[config.mk]
export PLATFORM = asap7
export DESIGN_NAME = dm_cmd_scheduler
export DESIGN_NICKNAME = d
export VERILOG_FILES = /design/src/rtl/dm_cmd_scheduler.sv
export SDC_FILE = /design/constraint.sdc
export NUM_CORES = 1
export LEC_CHECK = 0
export BUFFER_PORTS_ARGS = -buffer_cell BUFx2_ASAP7_75t_R
export CORE_MARGIN = 1
export CORE_UTILIZATION = 40
export CORNER = BC
export CTS_BUF_LIST = BUFx16f_ASAP7_75t_R
export DETAILED_ROUTE_END_ITERATION = 12
export SLEW_MARGIN = 20
export SYNTH_ARGS = -nofsm -noshare
export SYNTH_HDL_FRONTEND = slang
export SYNTH_SLANG_ARGS = --single-unit
[constraint.sdc]
# times in ps, capacitances in fF
create_clock -name clk -period 241 [get_ports clk]
set_input_delay 24.1 -clock clk [delete_from_list [all_inputs] [get_ports clk]]
set_output_delay 24.1 -clock clk [all_outputs]
set_load 0.5 [all_outputs]
[src/rtl/dm_cmd_scheduler.sv]
// DataMover command scheduler: descriptor FIFO, one-outstanding
// command sequencer, status FIFO and level interrupt.
module dm_cmd_scheduler #(
  parameter int C_S_AXI_ADDR_WIDTH = 32,
  parameter int C_S_AXI_DATA_WIDTH = 32,
  parameter int C_DEPTH_LOG2 = 2
) (
  input  logic                          clk,
  input  logic                          rst_n,
  input  logic [C_S_AXI_ADDR_WIDTH-1:0] set_addr,
  input  logic [C_S_AXI_DATA_WIDTH-1:0] set_data,
  input  logic                          set_stb,
  input  logic [C_S_AXI_ADDR_WIDTH-1:0] get_addr,
  output logic [C_S_AXI_DATA_WIDTH-1:0] get_data,
  input  logic                          get_stb,
  output logic [71:0]                   M_AXIS_CMD_TDATA,
  output logic                          M_AXIS_CMD_TVALID,
  input  logic                          M_AXIS_CMD_TREADY,
  input  logic [7:0]                    S_AXIS_STS_TDATA,
  input  logic                          S_AXIS_STS_TVALID,
  output logic                          S_AXIS_STS_TREADY,
  output logic                          irq
);

  localparam int AW = C_DEPTH_LOG2;
  localparam int DEPTH = 1 << AW;
  localparam int CW = AW + 1;

  typedef enum logic [1:0] {
    IDLE,
    ISSUE,
    WAIT_STS
  } state_t;

  state_t state, state_nx;

  logic [2:0]  wsel, rsel;
  logic        wr_addr, wr_len, wr_ctrl, flush;
  logic [31:0] addr_q;
  logic [22:0] btt_q;
  logic        enable, irq_en;
  logic [3:0]  tag_q;
  logic        cmd_ovf, sts_ovf;

  logic [58:0]   cmd_mem [DEPTH];
  logic [AW-1:0] cmd_wp, cmd_rp;
  logic [CW-1:0] cmd_cnt;
  logic          cmd_full, cmd_empty;
  logic          cmd_push, cmd_pop;
  logic [58:0]   cmd_head;
  logic [71:0]   cmd_q;

  logic [7:0]    sts_mem [DEPTH];
  logic [AW-1:0] sts_wp, sts_rp;
  logic [CW-1:0] sts_cnt;
  logic          sts_full, sts_empty;
  logic          sts_rdy, sts_push, sts_pop;
  logic          sts_stall, busy;
  logic [31:0]   rdata;
  logic          unused;

  assign unused = ^{set_addr[C_S_AXI_ADDR_WIDTH-1:5],
                    set_addr[1:0],
                    get_addr[C_S_AXI_ADDR_WIDTH-1:5],
                    get_addr[1:0]};

  assign wsel = set_addr[4:2];
  assign rsel = get_addr[4:2];
  assign wr_addr = set_stb && wsel == 3'd0;
  assign wr_len  = set_stb && wsel == 3'd1;
  assign wr_ctrl = set_stb && wsel == 3'd2;
  assign flush   = wr_ctrl && set_data[2];

  assign cmd_full  = cmd_cnt == CW'(DEPTH);
  assign cmd_empty = cmd_cnt == '0;
  assign cmd_push  = wr_len && !cmd_full && !flush;
  assign cmd_pop   = state == IDLE && enable && !cmd_empty;
  assign cmd_head  = cmd_mem[cmd_rp];

  assign sts_full  = sts_cnt == CW'(DEPTH);
  assign sts_empty = sts_cnt == '0;
  assign sts_rdy   = state == WAIT_STS && !sts_full;
  assign sts_push  = S_AXIS_STS_TVALID && sts_rdy;
  assign sts_pop   = get_stb && rsel == 3'd3 && !sts_empty;
  assign sts_stall = state == WAIT_STS && S_AXIS_STS_TVALID
                     && sts_full;
  assign busy      = state != IDLE;

  assign M_AXIS_CMD_TDATA  = cmd_q;
  assign M_AXIS_CMD_TVALID = state == ISSUE;
  assign S_AXIS_STS_TREADY = sts_rdy;

  always_ff @(posedge clk or negedge rst_n) begin
    if (!rst_n) begin
      addr_q  <= '0;
      btt_q   <= '0;
      enable  <= 1'b0;
      irq_en  <= 1'b0;
      tag_q   <= '0;
      cmd_ovf <= 1'b0;
      sts_ovf <= 1'b0;
      irq     <= 1'b0;
    end else begin
      if (wr_addr) addr_q <= set_data[31:0];
      if (wr_len) btt_q <= set_data[22:0];
      if (wr_ctrl) begin
        enable <= set_data[0];
        irq_en <= set_data[1];
      end
      if (cmd_push) tag_q <= tag_q + 4'd1;
      if (flush) begin
        cmd_ovf <= 1'b0;
        sts_ovf <= 1'b0;
      end else begin
        if (wr_len && cmd_full) cmd_ovf <= 1'b1;
        if (sts_stall) sts_ovf <= 1'b1;
      end
      irq <= irq_en && !sts_empty;
    end
  end

  always_ff @(posedge clk or negedge rst_n) begin
    if (!rst_n) begin
      cmd_wp  <= '0;
      cmd_rp  <= '0;
      cmd_cnt <= '0;
      for (int i = 0; i < DEPTH; i++) cmd_mem[i] <= '0;
    end else if (flush) begin
      cmd_wp  <= '0;
      cmd_rp  <= '0;
      cmd_cnt <= '0;
    end else begin
      if (cmd_push) begin
        cmd_mem[cmd_wp] <= {tag_q, addr_q, set_data[22:0]};
        cmd_wp <= cmd_wp + AW'(1);
      end
      if (cmd_pop) cmd_rp <= cmd_rp + AW'(1);
      cmd_cnt <= cmd_cnt + CW'(cmd_push) - CW'(cmd_pop);
    end
  end

  always_ff @(posedge clk or negedge rst_n) begin
    if (!rst_n) begin
      cmd_q <= '0;
    end else if (cmd_pop) begin
      cmd_q <= {4'h0, cmd_head[58:55], cmd_head[54:23],
                1'b0, 1'b1, 6'h00, 1'b1, cmd_head[22:0]};
    end
  end

  // A status landing in the flush cycle is kept, so the
  // in-flight completion is never lost.
  always_ff @(posedge clk or negedge rst_n) begin
    if (!rst_n) begin
      sts_wp  <= '0;
      sts_rp  <= '0;
      sts_cnt <= '0;
      for (int i = 0; i < DEPTH; i++) sts_mem[i] <= '0;
    end else if (flush) begin
      sts_rp <= '0;
      if (sts_push) begin
        sts_mem[0] <= S_AXIS_STS_TDATA;
        sts_wp     <= AW'(1);
        sts_cnt    <= CW'(1);
      end else begin
        sts_wp  <= '0;
        sts_cnt <= '0;
      end
    end else begin
      if (sts_push) begin
        sts_mem[sts_wp] <= S_AXIS_STS_TDATA;
        sts_wp <= sts_wp + AW'(1);
      end
      if (sts_pop) sts_rp <= sts_rp + AW'(1);
      sts_cnt <= sts_cnt + CW'(sts_push) - CW'(sts_pop);
    end
  end

  always_ff @(posedge clk or negedge rst_n) begin
    if (!rst_n) state <= IDLE;
    else        state <= state_nx;
  end

  always_comb begin
    state_nx = state;
    unique case (state)
      IDLE:     if (cmd_pop) state_nx = ISSUE;
      ISSUE:    if (M_AXIS_CMD_TREADY) state_nx = WAIT_STS;
      WAIT_STS: if (sts_push) state_nx = IDLE;
      default:  state_nx = IDLE;
    endcase
  end

  always_comb begin
    rdata = '0;
    unique case (1'b1)
      rsel == 3'd0: rdata = addr_q;
      rsel == 3'd1: rdata = {9'h000, btt_q};
      rsel == 3'd2: rdata = {30'h0, irq_en, enable};
      rsel == 3'd3: rdata = {!sts_empty, 23'h0,
                             sts_empty ? 8'h00 : sts_mem[sts_rp]};
      rsel == 3'd4: rdata = {cmd_ovf, sts_ovf, 5'h00, busy, 8'h00,
                             8'(sts_cnt), 8'(cmd_cnt)};
      default:      rdata = '0;
    endcase
  end

  assign get_data = C_S_AXI_DATA_WIDTH'(rdata);

endmodule

Word level (Yosys, flattened, before mapping)
Index checks and enable logic that the tools add are counted.

storage, ports and cells
  register bits = 409
  output and inout port bits = 107
  bits of input ports = 110

operators by class
  mux-type cells = 37
  bitwise operators = 5
  reductions and logical operators = 38
  order comparisons = 6
  $add $sub $neg = 9
  equality and inequality tests = 13

operators with widths
  kind                                                                   number
  236-bit bitwise mux                                                    1
  59-bit two-way mux                                                     3
  32-bit case mux with 5 select lines                                    1
  59-bit binary-select mux with 2-bit select                             1
  59-bit demux with 2-bit select                                         1
  8-bit two-way mux                                                      6
  32-bit bitwise mux                                                     1
  32-bit two-way mux                                                     1
  2-bit two-way mux                                                      11
  1-bit logical AND                                                      18
  8-bit binary-select mux with 2-bit select                              1
  8-bit demux with 2-bit select                                          1
  2-bit nonzero test                                                     7
  3-bit >= comparator, second input constant                             4
  3-bit zero test                                                        4
  2-bit inverter with 3-bit output                                       4
  3-bit by 2-bit equality test with 1-bit output, second input constant  3
  3-bit equality test, second input constant                             3
  2-bit by 1-bit adder with 2-bit output, second input constant          4
  3-bit by 1-bit adder with 3-bit output                                 2
  3-bit by 1-bit equality test with 1-bit output, second input constant  2
  3-bit by 1-bit < comparator with 1-bit output, second input constant   2
  1-bit two-way mux                                                      6
  3-bit two-way mux                                                      2
  other kinds (12)                                                       19

Logic depth before layout (Yosys ltp)
Gate-level depths: netlist of run 1.

  depth in word-level cells = 8
  mapped depth = 10
  gate-level depth less buffers = 9

Worst setup path after synthesis of run 1
Ideal clock, no wire load.

  kind = reg-to-reg
  start = register sts_cnt[2]
  end = register sts_cnt[2]
  arrival = 239.9 ps
  setup time = 14.6 ps
  buffers on the path = 1
  required time = 226.4 ps
  setup slack = -13.5 ps
  cell stages (with the launch flop) = 11
  period minus slack after synthesis = 254.5 ps
  cell sequence = DFFASRHQNx1 > INVx1 > AND3x1 > OR2x2 > BUFx2 > AND3x1 > OAI21x1 > FAx1 > XNOR2x2 > XNOR2x2 > AND2x2

between the ends
  longest elaborated chain between the ends = 7

RTL lines
  item                                           line  source
  start: declaration                             55    logic [CW-1:0] sts_cnt;
  start signal: assignment                       175   sts_cnt <= sts_cnt + CW'(sts_push) - CW'(sts_pop);
  3-bit equality test                            80    assign sts_full = sts_cnt == CW'(DEPTH);
  1-bit zero test                                82    assign sts_rdy = state == WAIT_STS && !sts_full;
  1-bit logical AND                              82
  1-bit logical AND                              83    assign sts_push = S_AXIS_STS_TVALID && sts_rdy;
  3-bit by 1-bit adder with 3-bit output         175
  3-bit by 1-bit subtractor with 3-bit output *  175
  3-bit two-way mux *                            159   end else if (flush) begin

Mark *: on every way between the ends. The rest lies on a longest branch, timed or not.
A chain may end at the register's enable or synchronous reset.

Worst setup path in the final report of run 1
  start = register sts_rp[0]
  end = output port get_data[1]

between the ends
  longest elaborated chain between the ends = 6

RTL lines
  item                                                    line  source
  start: declaration                                      54    logic [AW-1:0] sts_wp, sts_rp;
  start signal: assignment                                174   if (sts_pop) sts_rp <= sts_rp + AW'(1);
  2-bit inverter with 3-bit output (implied by the code)  201   sts_empty ? 8'h00 : sts_mem[sts_rp]};
  8-bit binary-select mux with 2-bit select               201
  8-bit two-way mux (implied by the code) (2 in a row)    201
  8-bit two-way mux                                       201
  32-bit case mux with 5 select lines                     196   unique case (1'b1)
  end: declaration                                        14    output logic [C_S_AXI_DATA_WIDTH-1:0] get_data,

No other way between the ends. The select of a mux whose other input is x is not followed.

==> results.py, run 1 <==
metrics = {
    "outcome": {
        "status": "finished with violations",
        "violations": "negative setup slack",
    },
    "timing": {
        "slew_headroom": 0.448,
        "setup_viol": 8,
        "holdWs_ps": 4.43,
        "setup_ws_ps": -15.0,
        "fmax_ghz": 3.91,
        "period_needed_ps": 256,
        "grt_setup_unrepaired": "yes",
        "tightest_slew_ps": 177,
        "fin_skew_ps": 6.64,
        "finalMaxSlewViolations": 0,
        "hold_viol": 0,
        "fin_crit_sh": 1.06,
    },
    "drt": {
        "drt-vias-per-instance": 6.96,
        "num_vias": 20258,
        "drc": 0,
        "dr_wl_m4_um": 538,
        "m2Wirelength_mm": 2.61,
        "first_pass_iters": 6,
        "drt_iter0_markers": 374,
        "wl_m3_mm": 3.63,
        "wl_mm": 6.96,
        "drtAntennaViolNets": 0,
        "post_drt_wl_per_cell_um": 2.39,
    },
    "synthesis": {
        "synth-seq-area-share": 0.525,
        "ys_ff_latch": 408,
        "synth_compound_area_frac": 0.230,
        "synth_comb_area_leader": "compound AO/OA/AOI/OAI gates",
        "ys_types": 35,
        "ys_async_sr_fraction": 1.00,
        "synth_area_um2": 295,
        "synthSimpleGateAreaFrac": 0.163,
        "synth.avg_cell_area_um2": 0.148,
        "yosys_warnings": 1,
        "ys.flop_type": "DFFASRHQNx1",
        "synth_xor_area_frac": 0.00707,
        "synth_fa_ha_area_frac": 0.00138,
        "synthCells": 1991,
    },
    "die": {
        "die_w_um": 29.1,
        "die_area_um2": 850,
        "die_y_um": 29.1,
        "fp.coreArea_um2": 732,
        "floorplan.rows": 100,
        "start_util": 0.403,
        "ios": 217,
    },
    "finish": {
        "drive_above_1_share": 0.314,
        "area_growth_syn_to_layout_pct": 17.8,
        "finalNonFillerCells": 2912,
        "final_util": 0.474,
        "filler_cell_count": 3777,
        "antenna_cells": 0,
        "final_cell_mix": "408 x DFFASRHQNx1, 408 x TIEHIx1, 281 x BUFx2",
        "layout.nets": 2757,
    },
    "worst_setup_path": {
        "crit_path_start": "sts_rp[0]",
        "critical_path_class": "register to output port",
        "worst_r2r_path_depth": 9,
        "start_kind": "register",
        "reg2reg_to": "sts_cnt[2]",
        "critical_path_arrival_ps": 232,
        "critPathMaxFanout": 7,
        "worstReg2RegStart": "sts_cnt[0]",
        "rrSetupSlack_ps": 8,
        "cp-end-kind": "output port",
        "cp-endpoint": "get_data[1]",
        "cp.required_ps": 217,
    },
    "global_route": {
        "grt_pass1_wl_mm": 10.7,
        "grt_overflow": 0,
        "grt_pass1_vias": 18645,
        "grt_max_degree": 69,
        "grt_use_total": 0.0972,
    },
    "cts": {
        "htreeDepth": 1,
        "cts_tree": "built",
        "clockBufferDepth": 3,
        "clk_pin_slew_worst_paths_ps": 14,
        "insertion_delay_ps": 63,
        "cts_root_buf": "BUFx16f",
        "clock_sinks": 408,
        "numCtsBuffers": 23,
    },
    "placed_design": {
        "dp_hpwl_mm": 4.43,
        "gp_congestion": 0.552,
        "numPortBuffers": 147,
        "dp_cells": 2731,
    },
    "power_and_ir_drop": {
        "power_density_mw_per_mm2": 32800,
        "p_leak_nw": 176,
        "max-vdd-ir-drop_v": 0.0116,
        "fin_total_pwr_mw": 11.4,
    },
    "flow_run": {
        "max-cap-violations": 0,
    },
    "worst_hold_path": {
        "holdCritPathClass": "primary input to register",
    },
}
final cells by class:
cell class | instances | area, um2 | area share
inverter | 226 | 9.93 | 0.0286
tie | 419 | 18.3 | 0.0528
sequential | 408 | 155 | 0.446
multi-input combinational | 1201 | 118 | 0.341
clock inverter | 18 | 1.24 | 0.00357
clock buffer | 23 | 7.38 | 0.0213
tap | 251 | 7.32 | 0.0211
timing repair buffer | 366 | 29.8 | 0.0859
cells in the mapped netlist, drive strengths merged (2+ instances only):
library cell / instances / area, um2
INV: 226 / 9.90
OAI21: 8 / 0.933
AOI21: 166 / 19.4
OR3: 14 / 1.24
AO221: 2 / 0.292
NAND2: 140 / 12.2
BUF: 154 / 12.0
FA: 2 / 0.408
AND2: 204 / 17.8
XOR2: 6 / 0.962
AND4: 7 / 0.714
OAI22: 23 / 3.35
AND3: 14 / 1.22
OR5: 4 / 0.467
OA211: 129 / 15.0
AO21: 245 / 21.5
DFFASRHQN: 408 / 155
XNOR2: 7 / 1.12
OR4: 3 / 0.306
NOR2: 153 / 13.4
OA21: 66 / 6.74
OR2: 3 / 0.262
how the worst min path moves through the flow:
| stage | to | from | slack, ps | depth (start not counted) |
|---|---|---|---|---|
| after floorplan | M_AXIS_CMD_TDATA[0] | rst_n | 7 | 0 |
| after global placement | M_AXIS_CMD_TDATA[60] | rst_n | 37 | 1 |
| after detailed placement | M_AXIS_CMD_TDATA[58] | rst_n | 35 | 1 |
| after CTS | cmd_mem[140] | set_data[22] | 0.07 | 4 |
| after global routing | cmd_mem[140] | set_data[22] | 1 | 4 |
| final | cmd_mem[121] | set_data[3] | 4 | 4 |
metrics by stage:
| step | worst slack, ps | TNS [ps] | cell area (um2) |
|---|---|---|---|
| finish | -15.0 | -83.1 | 347 |
| global route | -23.2 | -157 | 347 |
| CTS | -18.4 | -116 | 347 |
| detailed placement | 5.98 | 0 | 328 |
| global placement | 9.09 | 0 | 328 |
| floorplan | 0.145 | 0 | 313 |
power by group:
| part | switching (mW) | total (mW) | internal, mW |
|---|---|---|---|
| combinational | 2.08 | 4.54 | 2.46 |
| sequential | 0.901 | 5.02 | 4.12 |
| clock | 0.928 | 1.83 | 0.904 |
critical path, stage by stage, from the launching register on:
cell	delay [ps]
DFFASRHQNx1	51
BUFx6f	20
NAND2x1	6
OA211x2	25
AO21x1	18
AO222x2	33
BUFx3	14
flip-flops by register name, summed over array words and instances (netlist names):
| register | flops |
|---|---|
| btt_q | 23 |
| cmd_mem | 236 |
| irq_en | 1 |
| sts_wp | 2 |
| cmd_cnt | 3 |
| sts_ovf | 1 |
| enable | 1 |
| sts_rp | 2 |
| cmd_wp | 2 |
| cmd_ovf | 1 |
| irq | 1 |
| addr_q | 32 |
| sts_mem | 32 |
| cmd_rp | 2 |
| M_AXIS_CMD_TDATA | 60 |
| sts_cnt | 3 |
| tag_q | 4 |
| state | 2 |
cells by family after synthesis:
| group | Yosys count |
|---|---|
| AO/OA/AOI/OAI | 642 |
| AND/OR/NAND/NOR | 544 |
| flip-flops | 408 |
| buffers and inverters | 380 |
| XOR/XNOR | 13 |
| adder cells (fa/ha/maj) | 2 |
| other | 2 |
repair_timing:
item | CTS | global route
setup buffers | 4 | 0
hold buffers | 136 | 0
gates resized for setup | 7 | 4
cloned | 1 | 0
pin swaps | 2 | 4
hold endpoints to repair | 264 | 0
endpoints found under the setup margin | 9 | 11
metal layers:
layer  track usage  part of all wire  up-vias
M1               -                 -     7357
M2           0.229              0.38    11678
M3           0.212              0.52     1066
M4          0.0145             0.077      153
M5          0.0164             0.025        2
M6               0                 0        2
M7               0                 0        -
Power figures use the tool's default switching activity.
==> inputs of run 2 (changes only) <==
--- a/config.mk
+++ b/config.mk
@@ -5,6 +5,7 @@
 export SDC_FILE = /design/constraint.sdc
 export NUM_CORES = 1
 export LEC_CHECK = 0
+export ABC_AREA = 1
 export BUFFER_PORTS_ARGS = -buffer_cell BUFx2_ASAP7_75t_R
 export CORE_MARGIN = 1
 export CORE_UTILIZATION = 40
==> constraint.sdc (replaced) <==
# times in ps, capacitances in fF
create_clock -name clk -period 301 [get_ports clk]
set_input_delay 30.1 -clock clk [delete_from_list [all_inputs] [get_ports clk]]
set_output_delay 30.1 -clock clk [all_outputs]
set_load 0.5 [all_outputs]
==> run 2 against run 1 <==
  * The run now ends clean
  * Final area decreased by 3.8%
  * Via count decreased by 0.77%
  * Power decreased by 16%
  * Register-to-register slack improved by 38 ps
  * Synthesized cell count decreased by 2.2%
  * Wire length decreased by 2.6%
  * Sequential power decreased by 18%
  * Combinational power decreased by 11%
  * Area after synthesis decreased by 2.5%
  * Count of clock-buffer cells in the layout unchanged
  * Sequential cell count unchanged
  * Sequential share of layout area increased by 1.8 points
==> results.py, run 2 <==
metrics = {
    "die": {
        "ios": 217,
        "start_util": 0.406,
        "die_w_um": 28.8,
        "fp.coreArea_um2": 707,
        "die_y_um": 28.8,
        "die_area_um2": 830,
        "floorplan.rows": 98,
    },
    "global_route": {
        "grt_pass1_vias": 18356,
        "grt_max_degree": 121,
        "grt_use_total": 0.0967,
        "grt_overflow": 0,
        "grt_pass1_wl_mm": 10.4,
    },
    "worst_hold_path": {
        "holdPathStages": 3,
        "min_to": "cmd_mem[6]",
        "worstHoldStart": "set_data[6]",
        "holdCritPathClass": "primary input to register",
    },
    "drt": {
        "drt-vias-per-instance": 7.20,
        "post_drt_wl_per_cell_um": 2.43,
        "wl_m3_mm": 3.43,
        "wl_mm": 6.77,
        "num_vias": 20103,
        "m2Wirelength_mm": 2.59,
        "dr_wl_m4_um": 617,
        "drtAntennaViolNets": 0,
        "drt_iter0_markers": 472,
        "drc": 0,
        "first_pass_iters": 5,
    },
    "finish": {
        "area_growth_syn_to_layout_pct": 16.2,
        "drive_above_1_share": 0.201,
        "top_register": "cmd_mem",
        "layout.nets": 2644,
        "final_common_cell": "AO21x1",
        "fin_area_um2": 334,
        "largest_reg_flops": 236,
        "final_cell_mix": "505 x AO21x1, 408 x DFFASRHQNx1, 408 x TIEHIx1",
        "antenna_cells": 0,
        "final_util": 0.472,
    },
    "synthesis": {
        "synthCells": 1948,
        "ys_ff_latch": 408,
        "ys_types": 29,
        "synth.most_common_cell": "AO21x1",
        "ys.flop_type": "DFFASRHQNx1",
        "synth-seq-area-share": 0.538,
        "synth_top_cell_by_area": "DFFASRHQNx1",
        "synth_common_cells": "505 x AO21x1, 408 x DFFASRHQNx1, 206 x NOR2x1, 184 x INVx1, 151 x OA21x2",
        "synth_area_um2": 287,
        "synth_top_area_frac": 0.538,
        "ys_async_sr_fraction": 1.00,
        "synth.avg_cell_area_um2": 0.148,
        "yosys_warnings": 1,
        "synth_area_leaders": "DFFASRHQNx1 54%, AO21x1 15%, NOR2x1 6.3%",
    },
    "worst_setup_path": {
        "critPathMaxFanout": 11,
        "cp.required_ps": 271,
        "crit_chain": "INVx1 > BUFx3 > AO21x1 > AOI21x1 > OAI21x1 > OAI21x1 > AO21x1 > BUFx2",
        "crit_slowest_cell": "DFFASRHQNx1",
        "start_kind": "register",
        "worst_r2r_path_depth": 8,
        "cp_slowest_stage_delay_ps": 44,
        "critical_path_arrival_ps": 257,
        "cp-end-kind": "output port",
        "reg2reg_to": "cmd_mem[140]",
        "critical_path_class": "register to output port",
        "worstReg2RegStart": "cmd_cnt[2]",
        "rrSetupSlack_ps": 45,
    },
    "timing": {
        "fin_skew_ps": 6.49,
        "period_needed_ps": 287,
        "setup_tns_ps": 0,
        "setup_viol": 0,
        "fmax_ghz": 3.49,
        "tightest_slew_ps": 150,
        "hold_viol": 0,
        "slew_headroom": 0.532,
        "grt_setup_unrepaired": "no",
        "finalMaxSlewViolations": 0,
        "fin_crit_sh": 0.953,
    },
    "cts": {
        "cts_tree": "built",
        "clock_sinks": 408,
        "insertion_delay_ps": 61,
        "clk_pin_slew_worst_paths_ps": 16,
        "htreeDepth": 1,
        "clockBufferDepth": 3,
        "postCtsSetupBuffers": 0,
        "cts_root_buf": "BUFx16f",
        "numCtsBuffers": 22,
    },
    "placed_design": {
        "dp_hpwl_mm": 4.42,
        "gp_congestion": 0.563,
        "place_area_um2": 319,
        "numPortBuffers": 147,
    },
    "flow_run": {
        "max-cap-violations": 0,
    },
    "power_and_ir_drop": {
        "max-vdd-ir-drop_v": 0.00999,
        "power_density_mw_per_mm2": 28700,
        "p_leak_nw": 151,
    },
    "outcome": {
        "status": "complete, no violations",
    },
}
## run 2: changes by cell type in the layout (fill, tap and decap cells not counted), moves of 28 or more
cell	delta
AND2x2	-192
AND3x1	+42
AO21x1	+262
AOI21x1	-156
BUFx2	-44
BUFx3	-28
INVx1	-43
NOR2x1	+50
OA211x2	-129
OA21x2	+85
OAI21x1	+80
## run 2: cell type report
class	count	area [um2]
Tie cell	419	18.3
Clock inverter	15	1.01
Inverter	184	8.09
Multi-Input combinational cell	1213	114
Tap cell	246	7.17
Sequential cell	408	155
Timing Repair Buffer	284	23.1
Clock buffer	23	7.38
Fill cell	3685	373
## run 2: routing by layer
| layer | global-route usage | vias up | share of wire |
|---|---|---|---|
| M1 | - | 7156 | - |
| M2 | 0.237 | 11630 | 0.38 |
| M3 | 0.203 | 1171 | 0.51 |
| M4 | 0.0184 | 146 | 0.091 |
| M5 | 0.0135 | 0 | 0.020 |
| M6 | 0 | 0 | 0 |
| M7 | 0 | - | 0 |
## run 2: report_power, final
part / total (mW) / internal (mW) / switching [mW]
Combinational: 4.03 / 2.13 / 1.90
Sequential: 4.12 / 3.44 / 0.681
Clock: 1.45 / 0.717 / 0.728
## run 2: logic make-up (layout without fill, tap and decap cells)
logic type	Yosys count	in the layout	synth area share
xor gates and xnor gates	12	12	0.00670
AOI/OAI and AO/OA	776	776	0.257
adders and majority gates	2	2	0.00142
DFF	408	408	0.538
and+or+nand+nor	423	423	0.131
buffers and inverters	325	506	0.0653
other	2	419	0.000304
## run 2: worst max-delay path by stage
stage,slack [ps],from,to
after floorplan,69,cmd_cnt[1],cmd_cnt[2]
after global placement,59,set_addr[4],sts_mem[8]
after detailed placement,56,set_addr[4],sts_mem[8]
after CTS,6,sts_cnt[0],get_data[3]
after global routing,4,sts_cnt[0],get_data[3]
final,14,sts_rp[0],get_data[7]
## run 2: through the flow
stage / power (mW) / cells / hold WS, ps / worst slack [ps]
4_1_cts: 9.61 / 2792 / 0.486 / 6.20
5_1_grt: 9.91 / 2792 / 1.51 / 3.93
3_3_place_gp: 8.11 / 2663 / 37.5 / 58.6
3_5_place_dp: 8.15 / 2663 / 37.4 / 56.4
6_report: 9.59 / 2792 / 4.63 / 14.3
2_1_floorplan: 7.45 / 2365 / 13.2 / 68.6
## run 2: worst max-delay path, delay by kind of cell, from the launching register on
family          cells  cell delay [ps]
buf+inv             3               78
compound gates      5               71
flops               1               44
## run 2: repair_timing
item | 4_1_cts | 5_1_grt
setup endpoints to repair | 6 | 1
resized for setup | 1 | 1
endpoints found under the hold margin | 183 | 0
hold buffers | 91 | 0
